### src/rtl/player_bullet_controller.sv
// Player bullet pool: spawns at the muzzle on fire, climbs once per frame, retires off-screen or on hit.
// Define BULLET_AUTOFIRE_EN to re-arm the fire request every cycle while fire_btn is held.
module player_bullet_controller #(
  parameter int unsigned BULLET_COUNT    = 8,
  parameter int unsigned BULLET_SPEED    = 4,
  parameter int unsigned COOLDOWN_FRAMES = 8,
  parameter int unsigned SPAWN_X_OFFSET  = 14,
  parameter int unsigned SPAWN_Y_OFFSET  = 4
) (
  input  logic                         clk25,
  input  logic                         rst_n,
  input  logic                         frame_tick,
  input  logic                         fire_btn,
  input  logic                         clear_all,
  input  logic [9:0]                   player_x,
  input  logic [9:0]                   player_y,
  input  logic [BULLET_COUNT-1:0]      bullet_hit,
  output logic [10*BULLET_COUNT-1:0]   bullet_x,
  output logic [10*BULLET_COUNT-1:0]   bullet_y,
  output logic [BULLET_COUNT-1:0]      bullet_active,
  output logic [15:0]                  shots_fired,
  output logic                         pool_full
);

  localparam int unsigned CW   = 10;
  localparam int unsigned SW   = 16;
  localparam int unsigned CD_W = $clog2(COOLDOWN_FRAMES + 2);

  localparam logic [CW-1:0]   SPEED     = CW'(BULLET_SPEED);
  localparam logic [CW-1:0]   X_OFF     = CW'(SPAWN_X_OFFSET);
  localparam logic [CW-1:0]   Y_OFF     = CW'(SPAWN_Y_OFFSET);
  localparam logic [CD_W-1:0] CD_LOAD   = CD_W'(COOLDOWN_FRAMES);
  localparam logic [SW-1:0]   SHOTS_MAX = {SW{1'b1}};

  logic [CW-1:0]           x_q [BULLET_COUNT];
  logic [CW-1:0]           x_d [BULLET_COUNT];
  logic [CW-1:0]           y_q [BULLET_COUNT];
  logic [CW-1:0]           y_d [BULLET_COUNT];
  logic [BULLET_COUNT-1:0] act_q, act_d;
  logic [SW-1:0]           shots_q, shots_d;
  logic                    full_q, full_d;
  logic                    pend_q, pend_d;
  logic [CD_W-1:0]         cool_q, cool_d;

  logic                    pend_set_c;
  logic                    spawn_c;
  logic                    found_c;
  logic [BULLET_COUNT-1:0] spawn_sel_c;
  logic [CW-1:0]           spawn_x_c;
  logic [CW-1:0]           spawn_y_c;

`ifdef BULLET_AUTOFIRE_EN
  assign pend_set_c = fire_btn;
`else
  logic btn_q;

  // Edge detector resets low so a button held through reset fires once on release.
  always_ff @(posedge clk25 or negedge rst_n) begin
    if (!rst_n) btn_q <= 1'b0;
    else        btn_q <= fire_btn;
  end

  assign pend_set_c = fire_btn & ~btn_q;
`endif

  // Lowest-index slot free at the start of the cycle; slots freed this cycle are not eligible.
  always_comb begin
    spawn_sel_c = '0;
    found_c     = 1'b0;
    for (int j = 0; j < BULLET_COUNT; j++) begin
      if (!act_q[j] && !found_c) begin
        spawn_sel_c[j] = 1'b1;
        found_c        = 1'b1;
      end
    end
  end

  assign spawn_x_c = player_x + X_OFF;
  assign spawn_y_c = (player_y < Y_OFF) ? '0 : (player_y - Y_OFF);
  assign spawn_c   = frame_tick & pend_q & (cool_q == '0) & found_c & ~clear_all;

  always_comb begin
    act_d   = act_q;
    x_d     = x_q;
    y_d     = y_q;
    pend_d  = pend_q;
    cool_d  = cool_q;
    shots_d = shots_q;
    if (clear_all) begin
      act_d  = '0;
      pend_d = 1'b0;
      cool_d = '0;
    end else begin
      // Hit beats motion; a bullet hit on a frame tick retires in place.
      for (int j = 0; j < BULLET_COUNT; j++) begin
        if (act_q[j]) begin
          if (bullet_hit[j]) begin
            act_d[j] = 1'b0;
          end else if (frame_tick) begin
            if (y_q[j] >= SPEED) y_d[j] = y_q[j] - SPEED;
            else                 act_d[j] = 1'b0;
          end
        end else if (spawn_c && spawn_sel_c[j]) begin
          x_d[j]   = spawn_x_c;
          y_d[j]   = spawn_y_c;
          act_d[j] = 1'b1;
        end
      end
      if (pend_set_c)   pend_d = 1'b1;
      else if (spawn_c) pend_d = 1'b0;
      if (spawn_c) begin
        cool_d = CD_LOAD;
        if (shots_q != SHOTS_MAX) shots_d = shots_q + SW'(1);
      end else if (frame_tick && (cool_q != '0)) begin
        cool_d = cool_q - CD_W'(1);
      end
    end
    full_d = &act_d;
  end

  always_ff @(posedge clk25 or negedge rst_n) begin
    if (!rst_n) begin
      for (int j = 0; j < BULLET_COUNT; j++) begin
        x_q[j] <= '0;
        y_q[j] <= '0;
      end
      act_q   <= '0;
      shots_q <= '0;
      full_q  <= 1'b0;
      pend_q  <= 1'b0;
      cool_q  <= '0;
    end else begin
      for (int j = 0; j < BULLET_COUNT; j++) begin
        x_q[j] <= x_d[j];
        y_q[j] <= y_d[j];
      end
      act_q   <= act_d;
      shots_q <= shots_d;
      full_q  <= full_d;
      pend_q  <= pend_d;
      cool_q  <= cool_d;
    end
  end

  for (genvar j = 0; j < BULLET_COUNT; j++) begin : g_pack
    assign bullet_x[CW*j +: CW] = x_q[j];
    assign bullet_y[CW*j +: CW] = y_q[j];
  end

  assign bullet_active = act_q;
  assign shots_fired   = shots_q;
  assign pool_full     = full_q;

endmodule

### config.mk
export PLATFORM = asap7
export DESIGN_NAME = player_bullet_controller
export DESIGN_NICKNAME = d
export VERILOG_FILES = /design/src/rtl/player_bullet_controller.sv
export SDC_FILE = /design/constraint.sdc
export NUM_CORES = 1
export LEC_CHECK = 0
export BUFFER_PORTS_ARGS = -buffer_cell BUFx4_ASAP7_75t_R
export CORE_ASPECT_RATIO = 0.5
export CORE_UTILIZATION = 30
export CORNER = TC
export DETAILED_ROUTE_END_ITERATION = 16
export PLACE_DENSITY_LB_ADDON = 0.3
export SETUP_SLACK_MARGIN = 40.0
export SYNTH_ARGS = -nofsm -noshare
export SYNTH_HDL_FRONTEND = slang
export SYNTH_SLANG_ARGS = --single-unit
### constraint.sdc
# times in ps, capacitances in fF
create_clock -name clk25 -period 448 [get_ports clk25]
set_clock_uncertainty 10 [all_clocks]
set_input_delay 22.4 -clock clk25 [delete_from_list [all_inputs] [get_ports clk25]]
set_output_delay 22.4 -clock clk25 [all_outputs]
set_load 1 [all_outputs]
After elaboration in Yosys (flattened, before gate mapping)
Cells that the tools add are included.

cells by class
  add/sub/neg operators = 12
  $lt $le $gt $ge = 9
  multiply operators = 0
  eq/ne operators = 25
  reduce and logical (&&, ||, !) cells = 59
  shift operators = 0
  div/mod/pow operators = 0
  mux-type cells = 103
  bitwise logic cells = 15

operators with widths
  kind                     number
  $mux W10                 41
  $sub A10 B3 Y10 const B  9
  $ge A10 B3 Y1 const B    8
  $mux W1                  58
  $reduce_and A5 Y1        8
  $ne A2 B2 Y1 const B     16
  $reduce_and A3 Y1        9
  $add A16 B1 Y16 const B  1
  $logic_and A1 B1 Y1      16
  $ne A16 B16 Y1 const B   1
  $ne A2 B1 Y1 const B     8
  $reduce_bool A2 Y1       8
  $logic_not A1 Y1         13
  $mux W4                  3
  $add A10 B4 Y10 const B  1
  $lt A10 B3 Y1 const B    1
  $not A1 Y1               10
  $mux W8                  1
  $reduce_and A8 Y1        1
  $reduce_bool A3 Y1       2
  $and A1 B1 Y1            5
  $logic_not A4 Y1         1
  $reduce_bool A4 Y1       1
  $sub A4 B1 Y4 const B    1

word-level totals
  logic and storage cells = 245
  register bits = 191
  bits of input ports = 33
  memories = 0
  ROM bits = 0
  latch bits = 0
  bits in writable memories = 0

Depth between registers and ports, before layout
Gate-level depths: netlist of the first run.

  depth in word-level cells = 28
  gate-level depth with buffers = 8
  mapped depth without buffers = 6

Worst setup path after synthesis of the first run
No wires, ideal clock.

  path kind = reg-to-reg
  start = register cool_q[0]
  end = register y_q (netlist bit bullet_y[38])
  clock period less this slack = 357.5 ps
  buffers on the path = 2
  setup time = 27.8 ps
  arrival = 319.7 ps
  cell stages (with the launch flop) = 9
  slack = 90.5 ps
  path through = DFFASRHQNx1 > NAND3x1 > OR5x1 > OR3x1 > BUFx3 > AOI211x1 > BUFx6f > OAI21x1 > AOI22x1

on the way
  cells in the longest elaborated chain, start to end = 7

RTL lines
  item                            RTL line  source
  start: declaration              43        logic [CD_W-1:0] cool_q, cool_d;
  start signal: assignment        141       cool_q <= cool_d;
  $logic_not A4 Y1                80        assign spawn_c = frame_tick & pend_q & (cool_q == '0) & found_c & ~clear_all;
  $and A1 B1 Y1 (3 in a row)      80
  $logic_and A1 B1 Y1             103       end else if (spawn_c && spawn_sel_c[j]) begin
  $reduce_bool A2 Y1 (no line)    n/a
  $reduce_and A5 Y1 (no line)     n/a
  end signal: indexed assignment  135       y_q[j] <= y_d[j];
  end: declaration                37        logic [CW-1:0] y_q [BULLET_COUNT];

Every way passes these cells.
A chain may end at the register's enable or synchronous reset.

Final worst setup path of the first run
  start = register act_q[0], in the netlist bullet_active[0]
  end = register y_q (netlist bit bullet_y[15])

on the way
  cells in the longest elaborated chain, start to end = 25

RTL lines
  item                                                   RTL line  source
  start: declaration                                     39        logic [BULLET_COUNT-1:0] act_q, act_d;
  start signal: assignment                               137       act_q <= act_d;
  $mux W1 / $logic_and A1 B1 Y1 (equally long branches)  71        if (!act_q[j] && !found_c) begin
  $mux W1                                                71
  $logic_not A1 Y1                                       71
  $logic_and A1 B1 Y1                                    71
  $mux W1                                                71
  $logic_not A1 Y1                                       71
  $logic_and A1 B1 Y1                                    71
  $mux W1                                                71
  [8 not listed]                                         n/a
  $mux W1                                                71
  $logic_not A1 Y1                                       71
  $logic_and A1 B1 Y1                                    71
  $mux W1                                                71
  $and A1 B1 Y1 (2 in a row)                             80
  $logic_and A1 B1 Y1 (*)                                103
  $reduce_bool A2 Y1 (no line) (*)                       n/a
  $reduce_and A5 Y1 (no line) (*)                        n/a

Every way passes the cells marked *; elsewhere a longest branch is shown, timed or not.

==> results of run 1 <==
==> kinds of logic after synthesis <==
group / after synthesis
and+or+nand+nor: 281
buffers and inverters: 247
other: 1
xor gates and xnor gates: 19
AOI/OAI and AO/OA: 365
DFF: 191
==> state kept, by name (all words and copies together) (netlist names) <==
signal,count
btn_q,1
bullet_y,80
pend_q,1
shots_fired,16
bullet_active,8
cool_q,4
pool_full,1
bullet_x,80
==> power by group through the flow <==
| stage | logic, mW | clock network [mW] | registers [mW] |
|---|---|---|---|
| 2_1_floorplan | 0.162 | 0 | 0.505 |
| 3_3_place_gp | 0.291 | 0 | 0.511 |
| 3_5_place_dp | 0.292 | 0 | 0.511 |
| 4_1_cts | 0.299 | 0.514 | 0.503 |
| 5_1_grt | 0.312 | 0.530 | 0.506 |
| 6_report | 0.294 | 0.508 | 0.503 |
==> metrics by stage <==
| step | setup WS (ps) | area [sq um] | hold WS (ps) | power, mW | instances |
|---|---|---|---|---|---|
| finish | 63.3 | 196 | 2.40 | 1.31 | 1703 |
| floorplan | 90.5 | 161 | -8.76 | 0.667 | 1294 |
| detailed placement | 67.5 | 185 | 25.9 | 0.803 | 1628 |
| global placement | 69.9 | 185 | 26.1 | 0.803 | 1628 |
| CTS | 65.1 | 196 | 0.0879 | 1.31 | 1703 |
| global route | 43.4 | 196 | 0.156 | 1.35 | 1703 |
==> worst max-delay path, stage by stage, from the launching register on <==
cell and delay [ps]:
DFFASRHQNx1 73, BUFx3 43, INVx1 45, AND2x2 51, NAND2x1 21, AOI21x1 64
OAI21x1 29, AOI22x1 19
==> final cells by class <==
cell class              instances  area (sq um)  share of cell area [%]
tie cells                     191          8.35                    4.26
well taps                     146          4.26                    2.17
multi-input cells             665          67.6                    34.5
clock buffers                  22          5.90                    3.01
repair buffers                283          27.5                    14.0
inverters                     196          8.60                    4.39
flip-flops and latches        191          72.4                    36.9
clock inverters                 9          1.56                   0.795
==> Yosys cell counts (all sizes together), types with 2 or more instances <==
cell / count / area [sq um]
OR4: 7 / 0.714
BUF: 51 / 4.01
OR3: 32 / 2.80
AOI211: 3 / 0.525
XNOR2: 15 / 2.41
AO222: 2 / 0.350
AO21: 110 / 9.62
AOI22: 14 / 2.04
OA22: 3 / 0.437
OR2: 15 / 1.31
AND3: 47 / 4.11
NAND2: 87 / 7.61
AO221: 6 / 0.875
AOI21: 38 / 4.43
AO22: 20 / 2.67
AO32: 9 / 1.05
INV: 196 / 8.60
OR5: 7 / 0.816
NOR2: 19 / 1.66
AND2: 45 / 3.94
OAI21: 31 / 3.62
OA211: 10 / 1.17
XOR2: 4 / 0.642
DFFASRHQN: 191 / 72.4
NOR3: 2 / 0.321
AND4: 18 / 1.84
OA21: 117 / 11.9
==> metal layers <==
metal  global-route usage, %  share of wire (%)
M4                      2.05                6.9
M6                         0                  0
M5                      2.07                3.6
M7                         0                  0
M2                      16.7                 35
M3                      18.3                 55
==> worst paths after layout <==
path | startpoint | to | slack, ps | depth (start not counted)
setup / recovery | bullet_active[0]$_DFF_PN0_ | bullet_y[15]$_DFFE_PN0P_ | 63 | 7
hold / removal | player_x[4] | bullet_x[24]$_DFFE_PN0P_ | 2 | 3
setup reg to reg | bullet_active[0]$_DFF_PN0_ | bullet_y[15]$_DFFE_PN0P_ | 63 | 7
hold reg to reg | shots_fired[15]$_DFFE_PN0P_ | shots_fired[15]$_DFFE_PN0P_ | 50 | 1
max in group asynchronous | rst_n | bullet_y[0]$_DFFE_PN0P_ | 311 | 5
min in group asynchronous | rst_n | shots_fired[15]$_DFFE_PN0P_ | 3 | 5
==> timing repair <==
action | in CTS | in global routing
setup buffers | 0 | 0
hold endpoints to repair | 104 | 0
endpoints found under the setup margin | 0 | 0
hold buffers | 44 | 0
==> key figures, run 1 <==
Synthesis
  – Number of synthesized register bits: about 190
  – Simple-Gate Fraction of Synth Area: 16.6%
  – Complex-gate fraction of the synthesized area: roughly a quarter
  – Arithmetic-cell share of the synthesized area counting full adders, half adders and majority gates: 0%
  – Most used flip-flop cell after synthesis: DFFASRHQNx1
  – Synthesis Warnings: 1
  – Post-Syn Area per Cell: 0.138 sq um
  – Fraction of synthesized cell area in xor and xnor cells: ~2%
  – Post-Syn Instances: about 1,100
  – Fraction of registers with async set/reset: between 90% and 100%
  – Post-Syn Area: 153 sq um
  – Combinational family with the most area after synthesis: compound AO/OA/AOI/OAI gates
  – Number of distinct library cell variants in the gate-level netlist after synthesis: 36
  – Share of the yosys chip area belonging to registers: 47.4%

Critical path
  – Worst Setup Start Kind: flip-flop
  – Maximum net fanout on the critical path: 20
  – CP Data Arrival Time: 430 ps
  – Element type at the critical path end: flip-flop
  – Worst endpoint required time: 493 ps
  – Path type of the worst setup path: reg2reg

Die
  – Top-Level Pins: 218
  – Vert. Die Dim: about 18 um
  – Floorplan die width: 33.9 um
  – Die area: between 600 and 700 sq um
  – Core area: ~500 sq um
  – Placement Rows: 58
  – Initial Util: 30.6%

Timing
  – Total negative slack for setup checks: 0 ps
  – Ratio of final minimum period to clock period: about 86%
  – Tightest Pin Transition: between 300 and 400 ps
  – Final number of setup-violating endpoints: 0
  – Number of max-slew violations in the final report: 25
  – Number of hold violations in the final report: 0
  – Max transition margin: -1.93%
  – Setup repair after global routing missed its margin: no
  – Max Freq: 2.60 GHz
  – Shortest clock period the worst path allows after layout: ~380 ps

Final layout
  – Diode insertion count for antenna repair: 0
  – Fraction of final layout cells with drive strength greater than 1: about a third
  – Number of filler instances in the final layout: about 2,500
  – Final net count: 1,578
  – Top library cells by usage in the layout, fill and taps aside: BUFx4, INVx1, DFFASRHQNx1, TIEHIx1, OA21x2
  – Most common cell after layout, fill and taps aside: BUFx4
  – Layout Utilization: just under 40%
  – Area overhead of the layout relative to synthesis: 28.5%

Clocking
  – Total clock buffers created by CTS: 17
  – CTS max path bufs: 2
  – Clock H-tree levels: 4
  – Resize count post-CTS: 0
  – Clock root buffer: BUFx8
  – Clk Latency, worst-skew pair: 82 ps
  – Number of sinks driven by the clock tree: between 150 and 200
  – Clock transition at the registers of the reported paths: 18 ps
  – Clock tree from TritonCTS: built

Global routing
  – Sum of overflow across all layers after global routing: 0
  – Total track usage: between 8 and 9%
  – Vias in the first global route: approximately 11,000
  – Wire length of the first global-routing pass: ~6000 um
  – Largest net degree at the start of global routing: ~100

Drt
  – Post-detailed-route DRC marker count: 0
  – M3 layer wire length in the routed design: around 2200 um
  – Vias per Instance: 7.09
  – ANT nets after route: 0
  – Number of iterations in the first detailed-routing pass: 3
  – M4 wire len: roughly 290 um
  – Detailed Route Iter0 Violations: around 310
  – Wl on M2: ~1400 um
  – Overall via count from detail_route: roughly 12,000
  – Detail-routed net length per standard cell: 2.42 um
  – Aggregate routed wire length: a little over 4000 um

Outcome
  – Result of the run: finished with violations
  – Violations in the final reports: max-slew violations

Run
  – Max Cap Viol: 0

Min path
  – HP Class: in2reg

Place
  – Detailed-placement wirelength estimate: approximately 3000 um
  – Count of port buffers added during placement: 217
  – Global placer's final weighted congestion: ~0.56

Pwr
  – Total leakage power: roughly 170 nW
  – Cell Pwr Density: roughly 6700 mW/mm^2
  – Sequential share of power: 38.5%
  – Design internal power: slightly above 0.9 mW
  – Part of the total power dissipated in combinational logic: roughly 23%
  – Switching power as a share of total power: 30.3%
  – Clock Power Share: just under 40%
  – Switching power: slightly below 0.4 mW
  – Worst IR drop on VDD: 3.87 mV
(Power assumes the default switching activity.)
==> run 2, diff against run 1 <==
Settings changed: SLEW_MARGIN set to 20.
Clock period 448 ps to 328 ps, I/O delays scaled along.
==> run 2 against run 1 <==
- die area unchanged
- the flow finishes with violations (negative hold slack, negative setup slack)
- critical path depth unchanged
- power increased by 41%
- non-clock buffer count increased by 162
- sequential cell count unchanged
- combinational power increased by 57%
- global-route usage increased by 0.69 points
==> key figures, run 2 (synthesized netlist as in run 1, its figures left out) <==
Outcome
  – Result of the run: finished with violations
  – Violations in the final reports: negative hold slack, negative setup slack

Final layout
  – Number of filler instances in the final layout: 2,510
  – Most common cell after layout, fill and taps aside: BUFx4
  – Post-Layout Inst Area: approximately 220 sq um
  – Fraction of final layout cells with drive strength greater than 1: between 40% and 50%
  – Final net count: ~1,700
  – Top library cells by usage in the layout, fill and taps aside: BUFx4, INVx1, DFFASRHQNx1, TIEHIx1, OA21x2
  – Area overhead of the layout relative to synthesis: 45.5%
  – Layout Utilization: between 40 and 50%
  – Diode insertion count for antenna repair: 0
  – Non-filler instance count after layout: ~1,900

Place
  – Pre-CTS WS: -6.49 ps
  – Placed cells: 1,697
  – Global placer's final weighted congestion: 0.561
  – Count of port buffers added during placement: around 220
  – Area post-placement: slightly below 200 sq um
  – Detailed-placement wirelength estimate: about 3100 um

Drt
  – Overall via count from detail_route: 13,100
  – M3 layer wire length in the routed design: between 2000 and 2500 um
  – Vias per Instance: roughly 7.0
  – ANT nets after route: 0
  – Detail-routed net length per standard cell: between 2 and 2.5 um
  – Highest routing layer actually used: M5
  – Number of iterations in the first detailed-routing pass: 4
  – Aggregate routed wire length: ~4500 um
  – Post-detailed-route DRC marker count: 0
  – M4 wire len: roughly 360 um
  – Wl on M2: approximately 1600 um
  – Detailed Route Iter0 Violations: between 150 and 200

Timing
  – Setup slack of the critical path after layout: -7.22 ps
  – Final number of setup-violating endpoints: 25
  – Ratio of final minimum period to clock period: 102%
  – Max Freq: approximately 3.0 GHz
  – Tightest Pin Transition: 182 ps
  – Number of hold violations in the final report: 1
  – Number of max-slew violations in the final report: 0
  – Shortest clock period the worst path allows after layout: about 340 ps
  – Setup repair after global routing missed its margin: yes
  – Final Hold Slack: -0.537 ps
  – Total negative slack for setup checks: -66.2 ps
  – Max transition margin: between 40% and 50%

Global routing
  – Largest net degree at the start of global routing: 62
  – Vias in the first global route: ~12,000
  – Sum of overflow across all layers after global routing: 0
  – Total track usage: under 10%
  – Wire length of the first global-routing pass: 6630 um

Min path
  – HP Class: in2async

Clocking
  – Number of sinks driven by the clock tree: 191
  – Clock tree from TritonCTS: built
  – Clock root buffer: BUFx8
  – Total clock buffers created by CTS: 17
  – Clock transition at the registers of the reported paths: 17 ps
  – CTS max path bufs: 2
  – Clk Latency, worst-skew pair: a little over 80 ps
  – Clock H-tree levels: 4

Critical path
  – Count of cells along the worst register-to-register path: 7
  – Path type of the worst setup path: reg2reg
  – Worst R2R End: bullet_y[22]$_DFFE_PN0P_
  – CP Data Arrival Time: around 380 ps
  – Worst Setup Start Kind: flip-flop
  – Maximum net fanout on the critical path: 7
  – Element type at the critical path end: flip-flop
  – Reg2reg setup slack: -7 ps
  – Worst endpoint required time: around 380 ps
  – Reg-to-reg startpoint: cool_q[2]$_DFFE_PN0P_

Die
  – Placement Rows: 58
  – Vert. Die Dim: roughly 18 um
  – Floorplan die width: approximately 34 um
  – Initial Util: between 30% and 40%
  – Die area: about 610 sq um
  – Core area: ~500 sq um
  – Top-Level Pins: roughly 220

Pwr
  – Total leakage power: between 200 and 250 nW
  – Power after layout: about 1.8 mW
  – Cell Pwr Density: just over 8000 mW/mm^2
  – Worst IR drop on VDD: slightly below 5 mV

Run
  – Max Cap Viol: 0
## run 2: cell types whose count changed in the layout (fill, tap and decap cells not counted), sizes merged
cell / before / now
BUF: 305 / 464
CKINVDC: 3 / 4
INV: 202 / 205
## run 2: layout make-up
cell class / instances / area, sq um / area share (%)
multi-input combinational: 665 / 73.0 / 32.9
sequential: 191 / 72.4 / 32.6
timing repair buffer: 445 / 47.6 / 21.4
inverter: 196 / 8.70 / 3.92
tie: 191 / 8.35 / 3.76
clock buffer: 19 / 5.55 / 2.50
tap: 146 / 4.26 / 1.92
clock inverter: 13 / 2.26 / 1.02
## run 2: where the power goes
part / switching (mW) / internal, mW / total [mW] / leakage, nW
clock: 0.319 / 0.385 / 0.703 / 10.6
sequential: 0.0470 / 0.630 / 0.677 / 34.2
combinational: 0.204 / 0.258 / 0.462 / 184
total: 0.570 / 1.27 / 1.84 / 229
## run 2: critical path, cell delays in order (launching register included)
cell and delay [ps]:
DFFASRHQNx1 63, NAND3x1 13, OR5x2 71, OR4x2 64
BUFx6f 27, OA21x2 24, OA21x2 25, AOI21x1 12
## run 2: routing by layer
| layer | up-vias | global-route usage [%] |
|---|---|---|
| M7 | - | 0 |
| M6 | 0 | 0 |
| M5 | 0 | 2.43 |
| M4 | 230 | 1.78 |
| M3 | 845 | 19.5 |
| M2 | 7324 | 18.8 |
| M1 | 4700 | - |
## run 2: timing repair
action	4_1_cts	5_1_grt
cloned	15	5
hold endpoints to repair	165	0
endpoints found under the setup margin	183	187
setup buffers	39	21
pin swaps	67	29
hold buffers	57	0
## run 2: worst max-delay path by stage
stage                                from                        to  slack, ps  depth (start not counted)
floorplan           cool_q[1]$_DFFE_PN0P_  bullet_y[38]$_DFFE_PN0P_        -25                          8
global route        cool_q[2]$_DFFE_PN0P_  bullet_y[69]$_DFFE_PN0P_        -11                          7
finish              cool_q[2]$_DFFE_PN0P_  bullet_y[22]$_DFFE_PN0P_         -7                          7
CTS                 cool_q[2]$_DFFE_PN0P_  bullet_y[69]$_DFFE_PN0P_       -0.1                          7
global placement    cool_q[0]$_DFFE_PN0P_  bullet_x[65]$_DFFE_PN0P_         -6                          6
detailed placement  cool_q[0]$_DFFE_PN0P_  bullet_x[65]$_DFFE_PN0P_         -6                          6
==> run 3, diff against run 2 <==
--- a/constraint.sdc
+++ b/constraint.sdc
@@ -4,3 +4,3 @@
 set_input_delay 16.4 -clock clk25 [delete_from_list [all_inputs] [get_ports clk25]]
 set_output_delay 16.4 -clock clk25 [all_outputs]
-set_load 1 [all_outputs]
+set_load 5 [all_outputs]
==> run 3 against run 2 <==
- the run ends with negative setup slack unresolved
- power is 5.9% higher
- sequential share of layout area hardly changed
- die area stayed put
- combinational power is 23% higher
- worst hold slack better by 1.3 ps
- sequential power hardly changed
- clock power hardly changed
- largest power group unchanged
==> key figures, run 3 (synthesized netlist as in run 1, its figures left out) <==
Drt
  – M4 wire len: 343 um
  – Post-detailed-route DRC marker count: 0
  – Highest routing layer actually used: M5
  – M3 layer wire length in the routed design: 2450 um
  – Detail-routed net length per standard cell: about 2.4 um
  – Detailed Route Iter0 Violations: 300
  – Wl on M2: 1500 um
  – ANT nets after route: 0
  – Vias per Instance: 7.02
  – Aggregate routed wire length: 4500 um
  – Overall via count from detail_route: around 13,000
  – Number of iterations in the first detailed-routing pass: 4

Timing
  – Final Hold Slack: between 0.7 and 0.8 ps
  – Ratio of final minimum period to clock period: 101%
  – Number of max-slew violations in the final report: 0
  – Total negative slack for setup checks: -18.2 ps
  – Setup repair after global routing missed its margin: yes
  – Final number of setup-violating endpoints: 11
  – Shortest clock period the worst path allows after layout: about 330 ps
  – Tightest Pin Transition: 121 ps
  – Number of hold violations in the final report: 0
  – Setup slack of the critical path after layout: -4.46 ps
  – Max Freq: between 3 and 4 GHz
  – Max transition margin: between 60% and 70%

Place
  – Count of port buffers added during placement: 217
  – Detailed-placement wirelength estimate: 3150 um
  – Placed cells: between 1,500 and 2,000
  – Area post-placement: between 150 and 200 sq um
  – Pre-CTS WS: -10.8 ps
  – Global placer's final weighted congestion: 0.554

Final layout
  – Fraction of final layout cells with drive strength greater than 1: between 40 and 50%
  – Most common cell after layout, fill and taps aside: BUFx4
  – Register area: 72.4 sq um
  – Non-filler instance count after layout: 1,864
  – Area used by multi-input combinational logic: 73.1 sq um
  – Number of filler instances in the final layout: ~2,600
  – Final net count: roughly 1,700
  – Top library cells by usage in the layout, fill and taps aside: BUFx4, INVx1, DFFASRHQNx1, TIEHIx1, OA21x2
  – Area overhead of the layout relative to synthesis: 45.3%
  – Diode insertion count for antenna repair: 0
  – Post-Layout Inst Area: approximately 220 sq um
  – Layout Utilization: 44.5%

Critical path
  – Worst stage delay on the critical path: just under 70 ps
  – Worst Setup Start Kind: flip-flop
  – Number of buffers and inverters on the critical path: 0
  – Element type at the critical path end: flip-flop
  – Highest-delay cell along the critical path: OR5x2
  – Ordered cell list for the critical path: NAND3x1, OR5x2, AO221x2, OR4x1, OR3x1, XNOR2x2
  – CP Data Arrival Time: between 300 and 400 ps
  – Worst endpoint required time: between 300 and 400 ps
  – Family with the most delay on the worst path: simple AND/OR/NAND/NOR gates
  – Path type of the worst setup path: reg2reg
  – Maximum net fanout on the critical path: 7

Die
  – Die area: just over 600 sq um
  – Floorplan die width: between 30 and 40 um
  – Core area: roughly 500 sq um
  – Initial Util: approximately 30%
  – Vert. Die Dim: between 15 and 20 um
  – Placement Rows: 58
  – Top-Level Pins: ~220

Clocking
  – Clk Latency, worst-skew pair: 82 ps
  – Clock transition at the registers of the reported paths: ~17 ps
  – CTS max path bufs: 2
  – Total clock buffers created by CTS: 17
  – Clock tree from TritonCTS: built
  – Clock root buffer: BUFx8
  – Clock H-tree levels: 4
  – Number of sinks driven by the clock tree: between 150 and 200

Global routing
  – Total track usage: roughly 8.7%
  – Wire length of the first global-routing pass: 6600 um
  – Largest net degree at the start of global routing: between 50 and 60
  – Vias in the first global route: around 12,000
  – Sum of overflow across all layers after global routing: 0

Pwr
  – Total leakage power: roughly 230 nW
  – Power after layout: a little under 2 mW
  – Worst IR drop on VDD: between 4 and 5 mV
  – Cell Pwr Density: slightly below 9000 mW/mm^2

Min path
  – HP Class: in2reg

Run
  – Max Cap Viol: 0

Outcome
  – Result of the run: finished with violations
  – Violations in the final reports: negative setup slack
==> run 3: cell types whose count changed in the layout (fill, tap and decap cells not counted), sizes merged <==
cell and delta:
CKINVDC -2
==> run 3: path summary, 6_finish.rpt <==
check,start,end,slack [ps],cells after the start
max reg2reg,cool_q[1]$_DFFE_PN0P_,shots_fired[11]$_DFFE_PN0P_,-4,6
max,cool_q[1]$_DFFE_PN0P_,shots_fired[11]$_DFFE_PN0P_,-4,6
min reg2reg,bullet_y[49]$_DFFE_PN0P_,bullet_y[49]$_DFFE_PN0P_,51,1
min in group asynchronous,rst_n,bullet_x[40]$_DFFE_PN0P_,12,6
min,player_x[2],bullet_x[33]$_DFFE_PN0P_,0.7,4
max in group asynchronous,rst_n,bullet_x[38]$_DFFE_PN0P_,229,7
==> run 3: worst register-to-register path, delay by kind of cell, from the launching register on <==
kind	cells	stage delay (ps)
xor+xnor	1	30
flops	1	63
compound gates	1	53
simple gates	4	158
==> run 3: per-layer routing <==
metal	up-vias	global-route usage, %
M2	7335	17.6
M5	0	2.76
M6	0	0
M7	-	0
M3	811	20.0
M1	4697	-
M4	247	1.81
==> run 3: cell type report <==
class	instances	area share [%]
multi-input cells	665	33.0
flip-flops and latches	191	32.6
repair buffers	444	21.4
inverters	196	3.92
tie cells	191	3.77
clock buffers	20	2.60
well taps	146	1.92
clock inverters	11	0.743
==> run 3: timing repair <==
action | 4_1_cts | 5_1_grt
pin swaps | 54 | 26
setup endpoints to repair | 182 | 189
endpoints found under the hold margin | 156 | 0
setup buffers | 37 | 14
hold buffers | 58 | 0
cloned | 10 | 7
==> run 3: power breakdown <==
part           total (mW)  switching [mW]  internal [mW]  leakage (nW)
combinational       0.569           0.306          0.263           184
sequential          0.676          0.0464          0.630          34.2
clock               0.706           0.313          0.393          10.6
